### src/rtl/multi_ch_pulse_gen_if.sv
// -----------------------------------------------------------------------------
// multi_ch_pulse_gen_if
// Control/data bundle between the user control registers and the multi-channel
// pulse-train generator.
//   i_trigger        per-channel start request (rising edge starts a burst)
//   i_stop           per-channel abort level
//   i_valid_amp      per-channel high-phase level
//   i_zero_amp       per-channel low-phase / idle level
//   i_data_duration  per-channel high-phase length in clocks
//   i_zero_duration  per-channel low-phase length in clocks
//   i_repeat         per-channel period count (0 = continuous)
//   i_dac_ready      shared DAC link-up indication
//   i_lmfc           shared one-clock LMFC pulse
//   o_data           packed sample lanes, channel c lane s at (c*SPC+s)
//   o_busy           per-channel burst in progress
//   o_done           per-channel one-clock completion pulse
// Modports: master = register/driver side, slave = generator side.
// -----------------------------------------------------------------------------
interface multi_ch_pulse_gen_if #(
  parameter int NUM_CH   = 4,
  parameter int SPC      = 4,
  parameter int SAMPLE_W = 16,
  parameter int DUR_W    = 32,
  parameter int RPT_W    = 16
);
  logic [NUM_CH-1:0]              i_trigger;
  logic [NUM_CH-1:0]              i_stop;
  logic [NUM_CH*SAMPLE_W-1:0]     i_valid_amp;
  logic [NUM_CH*SAMPLE_W-1:0]     i_zero_amp;
  logic [NUM_CH*DUR_W-1:0]        i_data_duration;
  logic [NUM_CH*DUR_W-1:0]        i_zero_duration;
  logic [NUM_CH*RPT_W-1:0]        i_repeat;
  logic                           i_dac_ready;
  logic                           i_lmfc;
  logic [NUM_CH*SPC*SAMPLE_W-1:0] o_data;
  logic [NUM_CH-1:0]              o_busy;
  logic [NUM_CH-1:0]              o_done;

  modport master (
    output i_trigger, i_stop, i_valid_amp, i_zero_amp, i_data_duration,
           i_zero_duration, i_repeat, i_dac_ready, i_lmfc,
    input  o_data, o_busy, o_done
  );

  modport slave (
    input  i_trigger, i_stop, i_valid_amp, i_zero_amp, i_data_duration,
           i_zero_duration, i_repeat, i_dac_ready, i_lmfc,
    output o_data, o_busy, o_done
  );
endinterface

### src/rtl/multi_ch_pulse_gen.sv
// -----------------------------------------------------------------------------
// multi_ch_pulse_gen
// Independent per-channel rectangular pulse-train generator for the AWG DAC
// path. Each channel emits D_hi clocks of its valid level followed by D_lo
// clocks of its zero level, repeated N times (or forever when N = 0).
// Ports:
//   sys_clk  user clock, all logic on the rising edge
//   rst      synchronous active-high reset
//   bus      multi_ch_pulse_gen_if.slave (controls in, sample lanes/status out)
// Timing: the shared/control inputs pass through one register stage, the
// channel FSM follows, and o_data/o_busy/o_done are registered from the FSM
// state, so a trigger edge sampled at edge k gives valid data from edge k+2.
// -----------------------------------------------------------------------------
module multi_ch_pulse_gen #(
  parameter int NUM_CH     = 4,
  parameter int SPC        = 4,
  parameter int SAMPLE_W   = 16,
  parameter int DUR_W      = 32,
  parameter int RPT_W      = 16,
  parameter bit ALIGN_LMFC = 1'b1
) (
  input  logic                  sys_clk,
  input  logic                  rst,
  multi_ch_pulse_gen_if.slave   bus
);

  typedef enum logic [1:0] {
    ST_IDLE = 2'd0,
    ST_ARM  = 2'd1,
    ST_HIGH = 2'd2,
    ST_LOW  = 2'd3
  } state_e;

  // Last counter index of a phase; a zero duration behaves as one clock.
  // Subtracting instead of comparing against D keeps D = 2^DUR_W-1 wrap-free.
  function automatic logic [DUR_W-1:0] last_idx(input logic [DUR_W-1:0] dur);
    if (dur == {DUR_W{1'b0}}) begin
      last_idx = {DUR_W{1'b0}};
    end else begin
      last_idx = dur - {{(DUR_W-1){1'b0}}, 1'b1};
    end
  endfunction

  logic [NUM_CH-1:0] trig_hist_r;
  logic [NUM_CH-1:0] trig_edge_r;
  logic [NUM_CH-1:0] stop_r;
  logic              ready_r;
  logic              lmfc_r;

  // Input stage: trigger edge detect plus registered stop/ready/lmfc.
  // History resets to ones so a trigger held through reset never fires.
  always_ff @(posedge sys_clk) begin
    if (rst) begin
      trig_hist_r <= {NUM_CH{1'b1}};
      trig_edge_r <= {NUM_CH{1'b0}};
      stop_r      <= {NUM_CH{1'b0}};
      ready_r     <= 1'b0;
      lmfc_r      <= 1'b0;
    end else begin
      trig_hist_r <= bus.i_trigger;
      trig_edge_r <= bus.i_trigger & ~trig_hist_r;
      stop_r      <= bus.i_stop;
      ready_r     <= bus.i_dac_ready;
      lmfc_r      <= bus.i_lmfc;
    end
  end

  for (genvar c = 0; c < NUM_CH; c++) begin : g_ch
    state_e              state_r;
    logic [DUR_W-1:0]    cnt_r;
    logic [DUR_W-1:0]    hi_last_r;
    logic [DUR_W-1:0]    lo_last_r;
    logic [RPT_W-1:0]    rpt_r;
    logic [RPT_W-1:0]    per_cnt_r;
    logic [SAMPLE_W-1:0] valid_r;
    logic [SAMPLE_W-1:0] zero_r;
    logic [SAMPLE_W-1:0] sample_r;
    logic                busy_r;
    logic                done_r;
    logic                done_flag_r;
    logic                abort_s;
    logic                more_s;
    logic [SAMPLE_W-1:0] live_zero_s;

    assign live_zero_s = bus.i_zero_amp[c*SAMPLE_W +: SAMPLE_W];
    assign abort_s     = stop_r[c] | ~ready_r;
    // Another period follows when continuous or period_count+1 < repeat.
    assign more_s      = (rpt_r == {RPT_W{1'b0}}) ||
                         (({1'b0, per_cnt_r} + {{RPT_W{1'b0}}, 1'b1}) < {1'b0, rpt_r});

    // Channel FSM with counters, parameter snapshot and registered outputs.
    always_ff @(posedge sys_clk) begin
      if (rst) begin
        state_r     <= ST_IDLE;
        cnt_r       <= {DUR_W{1'b0}};
        hi_last_r   <= {DUR_W{1'b0}};
        lo_last_r   <= {DUR_W{1'b0}};
        rpt_r       <= {RPT_W{1'b0}};
        per_cnt_r   <= {RPT_W{1'b0}};
        valid_r     <= {SAMPLE_W{1'b0}};
        zero_r      <= {SAMPLE_W{1'b0}};
        sample_r    <= {SAMPLE_W{1'b0}};
        busy_r      <= 1'b0;
        done_r      <= 1'b0;
        done_flag_r <= 1'b0;
      end else begin
        done_flag_r <= 1'b0;
        case (state_r)
          ST_IDLE: begin
            if (trig_edge_r[c] && ready_r) begin
              valid_r   <= bus.i_valid_amp[c*SAMPLE_W +: SAMPLE_W];
              zero_r    <= live_zero_s;
              hi_last_r <= last_idx(bus.i_data_duration[c*DUR_W +: DUR_W]);
              lo_last_r <= last_idx(bus.i_zero_duration[c*DUR_W +: DUR_W]);
              rpt_r     <= bus.i_repeat[c*RPT_W +: RPT_W];
              per_cnt_r <= {RPT_W{1'b0}};
              cnt_r     <= {DUR_W{1'b0}};
              state_r   <= ALIGN_LMFC ? ST_ARM : ST_HIGH;
            end else begin
              state_r <= ST_IDLE;
            end
          end
          ST_ARM: begin
            if (abort_s) begin
              state_r <= ST_IDLE;
            end else if (lmfc_r) begin
              state_r <= ST_HIGH;
            end else begin
              state_r <= ST_ARM;
            end
          end
          ST_HIGH: begin
            if (abort_s) begin
              cnt_r   <= {DUR_W{1'b0}};
              state_r <= ST_IDLE;
            end else if (cnt_r == hi_last_r) begin
              cnt_r   <= {DUR_W{1'b0}};
              state_r <= ST_LOW;
            end else begin
              cnt_r <= cnt_r + {{(DUR_W-1){1'b0}}, 1'b1};
            end
          end
          ST_LOW: begin
            if (abort_s) begin
              cnt_r   <= {DUR_W{1'b0}};
              state_r <= ST_IDLE;
            end else if (cnt_r == lo_last_r) begin
              cnt_r <= {DUR_W{1'b0}};
              if (more_s) begin
                per_cnt_r <= per_cnt_r + {{(RPT_W-1){1'b0}}, 1'b1};
                state_r   <= ST_HIGH;
              end else begin
                done_flag_r <= 1'b1;
                state_r     <= ST_IDLE;
              end
            end else begin
              cnt_r <= cnt_r + {{(DUR_W-1){1'b0}}, 1'b1};
            end
          end
          default: begin
            cnt_r   <= {DUR_W{1'b0}};
            state_r <= ST_IDLE;
          end
        endcase

        // Outputs follow the current state one clock later; o_done lands on
        // the clock where o_data returns to the idle level.
        busy_r <= (state_r != ST_IDLE);
        done_r <= done_flag_r;
        case (state_r)
          ST_HIGH:        sample_r <= valid_r;
          ST_ARM, ST_LOW: sample_r <= zero_r;
          default:        sample_r <= live_zero_s;
        endcase
      end
    end

    assign bus.o_busy[c] = busy_r;
    assign bus.o_done[c] = done_r;
    for (genvar s = 0; s < SPC; s++) begin : g_lane
      assign bus.o_data[(c*SPC+s)*SAMPLE_W +: SAMPLE_W] = sample_r;
    end
  end

endmodule

### src/flat_wrapper.sv
// flat-port wrapper written by rule: the top's interface ports become plain ports
module multi_ch_pulse_gen_flat 
#(
  parameter int NUM_CH     = 4,
  parameter int SPC        = 4,
  parameter int SAMPLE_W   = 16,
  parameter int DUR_W      = 32,
  parameter int RPT_W      = 16,
  parameter bit ALIGN_LMFC = 1'b1
)
  (sys_clk, rst, bus_i_trigger, bus_i_stop, bus_i_valid_amp, bus_i_zero_amp, bus_i_data_duration, bus_i_zero_duration, bus_i_repeat, bus_i_dac_ready, bus_i_lmfc, bus_o_data, bus_o_busy, bus_o_done);
  multi_ch_pulse_gen_if #(.NUM_CH(NUM_CH), .SPC(SPC), .SAMPLE_W(SAMPLE_W), .DUR_W(DUR_W), .RPT_W(RPT_W)) bus_i ();
  input  logic sys_clk;
  input  logic rst;
  input wire logic [$bits(bus_i.i_trigger)-1:0] bus_i_trigger;
  input wire logic [$bits(bus_i.i_stop)-1:0] bus_i_stop;
  input wire logic [$bits(bus_i.i_valid_amp)-1:0] bus_i_valid_amp;
  input wire logic [$bits(bus_i.i_zero_amp)-1:0] bus_i_zero_amp;
  input wire logic [$bits(bus_i.i_data_duration)-1:0] bus_i_data_duration;
  input wire logic [$bits(bus_i.i_zero_duration)-1:0] bus_i_zero_duration;
  input wire logic [$bits(bus_i.i_repeat)-1:0] bus_i_repeat;
  input wire logic [$bits(bus_i.i_dac_ready)-1:0] bus_i_dac_ready;
  input wire logic [$bits(bus_i.i_lmfc)-1:0] bus_i_lmfc;
  output wire logic [$bits(bus_i.o_data)-1:0] bus_o_data;
  output wire logic [$bits(bus_i.o_busy)-1:0] bus_o_busy;
  output wire logic [$bits(bus_i.o_done)-1:0] bus_o_done;
  assign bus_i.i_trigger = bus_i_trigger;
  assign bus_i.i_stop = bus_i_stop;
  assign bus_i.i_valid_amp = bus_i_valid_amp;
  assign bus_i.i_zero_amp = bus_i_zero_amp;
  assign bus_i.i_data_duration = bus_i_data_duration;
  assign bus_i.i_zero_duration = bus_i_zero_duration;
  assign bus_i.i_repeat = bus_i_repeat;
  assign bus_i.i_dac_ready = bus_i_dac_ready;
  assign bus_i.i_lmfc = bus_i_lmfc;
  assign bus_o_data = bus_i.o_data;
  assign bus_o_busy = bus_i.o_busy;
  assign bus_o_done = bus_i.o_done;
  multi_ch_pulse_gen #(.NUM_CH(NUM_CH), .SPC(SPC), .SAMPLE_W(SAMPLE_W), .DUR_W(DUR_W), .RPT_W(RPT_W), .ALIGN_LMFC(ALIGN_LMFC)) u_core (.sys_clk(sys_clk), .rst(rst), .bus(bus_i));
endmodule
### config.mk
export PLATFORM = ihp-sg13g2
export DESIGN_NAME = multi_ch_pulse_gen_flat
export DESIGN_NICKNAME = d
export VERILOG_FILES = /design/src/rtl/multi_ch_pulse_gen_if.sv /design/src/rtl/multi_ch_pulse_gen.sv /design/src/flat_wrapper.sv
export SDC_FILE = /design/constraint.sdc
export NUM_CORES = 2
export LEC_CHECK = 0
export ABC_CLOCK_PERIOD_IN_PS = 2800
export BUFFER_PORTS_ARGS = -buffer_cell sg13g2_buf_2
export CORE_MARGIN = 20
export CORE_UTILIZATION = 40
export CTS_BUF_LIST = sg13g2_buf_8
export CTS_CLUSTER_DIAMETER = 100
export DETAILED_ROUTE_END_ITERATION = 12
export REMOVE_ABC_BUFFERS = 1
export SYNTH_ARGS = -nofsm -noshare
export SYNTH_HDL_FRONTEND = slang
export SYNTH_SLANG_ARGS = --single-unit
### constraint.sdc
create_clock -name sys_clk -period 2.8 [get_ports sys_clk]
set_clock_uncertainty 0.2 [all_clocks]
set_input_delay 0.28 -clock sys_clk [delete_from_list [all_inputs] [get_ports sys_clk]]
set_output_delay 0.28 -clock sys_clk [all_outputs]
set_load 0.01 [all_outputs]
After elaboration in Yosys (flattened, before gate mapping)
Cells that the tools add are included.

storage, ports and cells
  register bits after elaboration = 738
  output and inout bits = 264
  word-level logic and storage cells = 289

cells by class
  add/subtract/negate cells = 20
  order comparisons = 4
  equal/unequal tests = 44
  multiplexer cells = 93
  bitwise operators = 15
  reductions and logical operators = 60

operators with widths
  cell                                                                   number
  32-bit two-way mux                                                     28
  32-bit one-hot mux with 3 select lines                                 4
  32-bit equality test                                                   8
  32-bit logical NOT                                                     8
  16-bit two-way mux                                                     16
  16-bit one-hot mux with 2 select lines                                 8
  32-bit by 1-bit subtractor with 32-bit output, second input constant   8
  32-bit by 1-bit adder with 32-bit output, second input constant        4
  16-bit by 1-bit adder with 17-bit output, second input constant        4
  17-bit by 16-bit less-than comparator with 1-bit output                4
  16-bit by 1-bit adder with 16-bit output, second input constant        4
  16-bit logical NOT                                                     4
  2-bit two-way mux                                                      25
  2-bit one-hot mux with 4 select lines                                  4
  2-bit by 1-bit != test with 1-bit output, second input constant        12
  3-bit by 1-bit != test with 1-bit output, second input constant        8
  2-bit AND reduction                                                    12
  5-bit AND reduction                                                    4
  2-bit equality test, second input constant                             8
  2-bit nonzero test                                                     8
  4-bit OR reduction                                                     4
  3-bit nonzero test                                                     4
  1-bit NOT                                                              9
  2-bit by 1-bit equality test with 1-bit output, second input constant  4
  9 further kinds                                                        34

Depth between registers and ports, before layout
  depth after elaboration = 7
  depth in mapped cells = 18
  mapped depth without buffers = 10

Worst setup path after synthesis
OpenSTA, ideal clock, no wires.

  path type = input-to-reg
  start = input port bus_i_data_duration[97]
  end = register u_core.g_ch[3].hi_last_r[29]
  setup time = 0.125 ns
  data arrival time = 2.140 ns
  path slack = 0.335 ns
  cell stages on the path = 18
  path buffers = 8
  path through = buf_2 nor4_2 nand4_1 buf_2 nor4_2 and4_1 buf_4 and3_1 nand3b_1 buf_4 or3_1 buf_4 nor3_2 nand2b_1 buf_2 buf_8 buf_8 a22oi_1

between the ends
  word-level cells in the longest chain between the ends = 2
  elaborated cells between the ends (all ways) = 3
  classes of those cells = add/sub: 1; mux: 1; reduce/logical: 1

ends and longest elaborated chain
  element                                                                              RTL line                                            RTL
  start, declared                                                                      flat_wrapper.sv:19                                  input wire logic [$bits(bus_i.i_data_duration)-1:0] bus_i_data_duration;
  32-bit by 1-bit subtractor with 32-bit output or 32-bit logical NOT (tied branches)  multi_ch_pulse_gen.sv:40, multi_ch_pulse_gen.sv:37
  32-bit two-way mux (*)                                                               multi_ch_pulse_gen.sv:37                            if (dur == {DUR_W{1'b0}}) begin
  end signal, assigned                                                                 multi_ch_pulse_gen.sv:96                            hi_last_r <= {DUR_W{1'b0}};
  end signal, assigned                                                                 multi_ch_pulse_gen.sv:113                           hi_last_r <= last_idx(bus.i_data_duration[c*DUR_W +: DUR_W]);
  end, declared                                                                        multi_ch_pulse_gen.sv:71                            logic [DUR_W-1:0] hi_last_r;

Every way passes the cells marked *; elsewhere a longest branch is shown, timed or not.
A chain may end at the register's enable or synchronous reset.

Worst setup path in the final report
  start = input port bus_i_data_duration[32]
  end = register u_core.g_ch[1].hi_last_r[26]

between the ends
  word-level cells in the longest chain between the ends = 2
  elaborated cells between the ends (all ways) = 3
  classes of those cells = add/sub: 1; mux: 1; reduce/logical: 1

ends and longest elaborated chain
  element                                                                              RTL line
  32-bit by 1-bit subtractor with 32-bit output or 32-bit logical NOT (tied branches)  multi_ch_pulse_gen.sv:40, multi_ch_pulse_gen.sv:37
  32-bit two-way mux (*)                                                               multi_ch_pulse_gen.sv:37
  end signal, assigned                                                                 multi_ch_pulse_gen.sv:96
  end signal, assigned                                                                 multi_ch_pulse_gen.sv:113
  end, declared                                                                        multi_ch_pulse_gen.sv:71

Marks and branches as above.

==> parameters.txt <==
Parameter                              Value

Outcome
  Status ... complete, but fails checks
  Failing checks ... max-fanout violations, negative setup slack

Detailed routing
  Via/cell ratio ... 5.714
  Routed wire length ... 196,400 µm
  Average detailed-routed wire length per instance ... 27.53 µm
  Detailed-route DRC error count ... 0
  Number of violations reported at the end of detailed-routing iteration 0 ... 2,361
  Total vias in the final route ... 40,770
  Pre-antenna DRT Iters ... 5
  Final antenna-violating net count ... 0

Setup path
  Crit path DAT ... 2990 ps
  Crit-path max cell delay ... 380 ps
  CP max-delay cell ... sg13g2_dlygate4sd3_1
  Critical Path, Cell by Cell ... dlygate4sd3_1 > buf_2 > or4_1 > or4_1 > or4_1 > nor4_2 > nand4_1 > nor2_2 > nand2b_1 > nor2_1 > xnor2_1 > dlygate4sd3_1 > o21ai_1
  Critical path endpoint ... u_core.g_ch[1].hi_last_r[26]
  Crit Reg-Reg Endpoint ... u_core.g_ch[0].cnt_r[30]
  Category of the worst setup path capture point ... flip-flop
  Worst reg2reg path startpoint ... u_core.g_ch[0].cnt_r[2]
  Logic depth of the worst path, buffers included ... 13
  Minimum setup slack among reg-to-reg paths ... 260 ps
  Buffering stage count on the worst path with inverters included ... 3
  Largest driver fanout on the critical path ... 5
  Crit path launch ... bus_i_data_duration[32]
  Most used cell, CP ... sg13g2_or4_1
  Count of cells along the worst register-to-register path ... 10
  Worst Path Required ... 2880 ps
  Family with the most delay on the worst path ... simple AND/OR/NAND/NOR gates
  Type of origin of the critical path ... input pin
  CP Class ... in2reg

Synth
  Post-synth cell types ... 38
  Number of instances in the synthesized netlist ... 5,409
  Register area share after synthesis ... 45.13%
  Summed instance area of the synthesized netlist ... 80,110 µm²
  Avg Synthesized Cell Area ... 14.81 µm²
  FF+latch count, synth ... 738
  Syn. warnings ... 1
  Top_reg_cell synth ... sg13g2_dfrbpq_1

Floorplan
  Die W ... 487.5 µm
  Standard cell core area ... 197,600 µm²
  Row Count ... 117
  Number of placed I/O pins ... 724
  Inserted tap cell count ... 0
  Die Area ... 237,700 µm²
  Vertical extent of the die ... 487.5 µm
  Starting Density ... 40.53%

Cells and area
  Non-Filler Cell Area, Final ... 100,600 µm²
  Final core utilization ... 50.89%
  Layout fillers ... 11,180
  Final layout net count ... 7,588
  Ratio of cells with drive above 1 in the final layout ... 12.77%
  Final cell count without fillers ... 7,134
  Synthesis-to-layout area growth ... 25.56%

Global route
  Antenna violations before repair ... 1
  Global-route wire length before repair ... 292,100 µm
  Global-route track usage on Metal2 ... 26.09%
  Via count of the first global-routing pass ... 40,800
  Most crowded layer after global routing ... Metal2
  Overall global routing resource usage ... 10.29%
  Pin count of the biggest net entering global routing ... 17
  Metal4 track demand over resource ... 0.4135%
  GRT overflow ... 0
  GR Util Metal3 ... 15.69%

STA
  Number of max-slew violations in the final report ... 0
  Pins over their fanout limit ... 1
  Slew at the pin closest to its max-slew limit ... 482.2 ps
  RSZ-0062 raised after global routing ... yes
  Hold Vio Cnt, Final ... 0
  Final worst path period need ... 2907 ps
  Smallest setup slack after layout ... -107.4 ps
  Worst slew margin relative to its limit ... 80.77%
  Setup-violating endpoint count in the final report ... 5
  Min Hold Slack ... 26.81 ps
  Tcrit/Tclk final ... 103.8%
  Max Clock Freq ... 344.0 MHz

Placed design
  HPWL reported at the end of detailed placement ... 149,600 µm
  Post-DP Area ... 87,800 µm²
  # placed instances ... 6,390
  Port Buffer Count ... 723
  RD Place Congestion ... 0.5532
  Dpl ws ... 30.65 ps

Job
  Reported max-cap violation count ... 0

Pwr
  Internal power summed over all cells ... 18,290 µW
  Clock network fraction of design power ... 26.2%
  Maximum vdd drop ... 5657 µV
  Leak Pwr ... 6.665 µW
  Sequential power share ... 65.9%
  Switching power share of the total ... 16.54%
  Power density over the cells ... 218.0 nW/µm²
  Logic gate share of total power ... 8.0%
  Sw power ... 3626 µW

Clock tree
  Worst-skew pair later-pin latency ... 410 ps
  Post-CTS clock slew at the launch and capture registers of the worst setup and hold paths ... 40 ps
  Largest buffer count on any clock path ... 3
  Clock tree from TritonCTS ... done
  H-Tree Level Count ... 4
  Cell chosen for the clock root ... sg13g2_buf_8
  TritonCTS Buffers ... 111
  CTS sink cnt ... 738

Hold path
  Min-delay worst type ... reg2reg
==> metal layers <==
metal   vias to the layer above  wire (µm)  share of wire [%]
Metal1                    20850          -                  -
Metal5                        -         96              0.049
Metal3                     1180      82100                 42
Metal4                       16       8189                4.2
Metal2                    18730     106000                 54
==> registers in the layout (all words and copies together), names as in the netlist <==
name and count:
u_core.g_ch.busy_r 4, u_core.g_ch.cnt_r 128, u_core.g_ch.done_flag_r 4, u_core.g_ch.done_r 4, u_core.g_ch.hi_last_r 128, u_core.g_ch.lo_last_r 128, u_core.g_ch.per_cnt_r 64, u_core.g_ch.rpt_r 64
u_core.g_ch.sample_r 64, u_core.g_ch.state_r 8, u_core.g_ch.valid_r 64, u_core.g_ch.zero_r 64, u_core.lmfc_r 1, u_core.ready_r 1, u_core.stop_r 4, u_core.trig_edge_r 4
u_core.trig_hist_r 4
==> kinds of logic after synthesis <==
| kind of cell | synth area share [%] |
|---|---|
| other | 0.009060 |
| flip-flops | 45.13 |
| multiplexers | 1.291 |
| AND/OR/NAND/NOR | 22.29 |
| XOR/XNOR | 9.785 |
| AO/OA/AOI/OAI | 11.85 |
| buffers and inverters | 9.647 |
==> repair_timing <==
action / 4_1_cts / 5_1_grt
hold endpoints to repair: 519 / 0
endpoints found under the setup margin: 0 / 59
setup buffers: 0 / 31
gates resized for setup: 0 / 21
hold buffers: 594 / 0
==> worst min-delay path by stage <==
stage                                startpoint                    end  slack [ps]  cells after the start
after floorplan           u_core.trig_hist_r[3]  u_core.trig_edge_r[3]          20                      1
after global placement    u_core.trig_hist_r[1]  u_core.trig_edge_r[1]          30                      1
after detailed placement  u_core.trig_hist_r[1]  u_core.trig_edge_r[1]          30                      1
after CTS                 u_core.trig_hist_r[1]  u_core.trig_edge_r[1]          30                      1
after global routing      u_core.trig_hist_r[1]  u_core.trig_edge_r[1]          40                      1
final                     u_core.trig_hist_r[1]  u_core.trig_edge_r[1]          30                      1
==> synth_stat cells, drive strengths merged (23+ instances only) <==
library cell | n | area (µm²)
nand4 | 91 | 990.7
or4 | 24 | 348.4
dfrbpq | 738 | 36150
a22oi | 41 | 444.8
nor2 | 307 | 2232
a21oi | 460 | 4179
a21o | 38 | 482.6
mux2 | 57 | 1034
xnor2 | 231 | 3353
xor2 | 309 | 4485
nand2 | 902 | 6550
nand3b | 23 | 292.1
nor4 | 130 | 1666
and4 | 28 | 406.4
buf | 837 | 6909
nand3 | 80 | 725.8
nor2b | 100 | 910.8
o21ai | 442 | 4010
and2 | 93 | 843.7
nor3 | 170 | 1557
nand2b | 70 | 635.0
inv | 150 | 818.3
a221oi | 26 | 377.4
or3 | 23 | 292.1
==> cell type report <==
class                           count  area (µm²)  area share [%]
Tie cell                          738        5356           5.325
Clock inverter                      4       32.66         0.03247
Timing Repair Buffer             1706       19210           19.10
Clock buffer                      114        2689           2.673
Multi-Input combinational cell   3683       36320           36.11
Sequential cell                   738       36150           35.94
Antenna cell                        1       5.443        0.005412
Inverter                          150       818.3          0.8135
==> power by group through the flow <==
stage | registers [µW] | clock network (µW) | logic (µW)
floorplan | 14600 | 0 | 447
global placement | 14600 | 0 | 1180
detailed placement | 14600 | 0 | 1190
CTS | 14400 | 5830 | 1700
global route | 14400 | 6220 | 1890
finish | 14400 | 5740 | 1750
==> cells in the final DEF (no fill, tap or decap), drive strengths merged, types with 24 or more instances in the layout <==
cell type / instances
mux2: 57
nor4: 130
dlygate4sd3: 594
buf: 1226
nor2: 307
a22oi: 41
and2: 93
tiehi: 738
a21oi: 460
nand2b: 70
nand3: 80
o21ai: 442
nor2b: 100
or4: 24
and4: 28
inv: 154
dfrbpq: 738
xnor2: 231
nand2: 902
nand4: 91
a21o: 38
nor3: 170
xor2: 309
a221oi: 26
==> stage by stage <==
step	TNS, ps	total power, µW
3_5_place_dp	0	15780
5_1_grt	-449.1	22550
3_3_place_gp	0	15760
4_1_cts	0	21970
2_1_floorplan	-187260	15060
6_report	-296.3	21920
(Power assumes the default switching activity.)
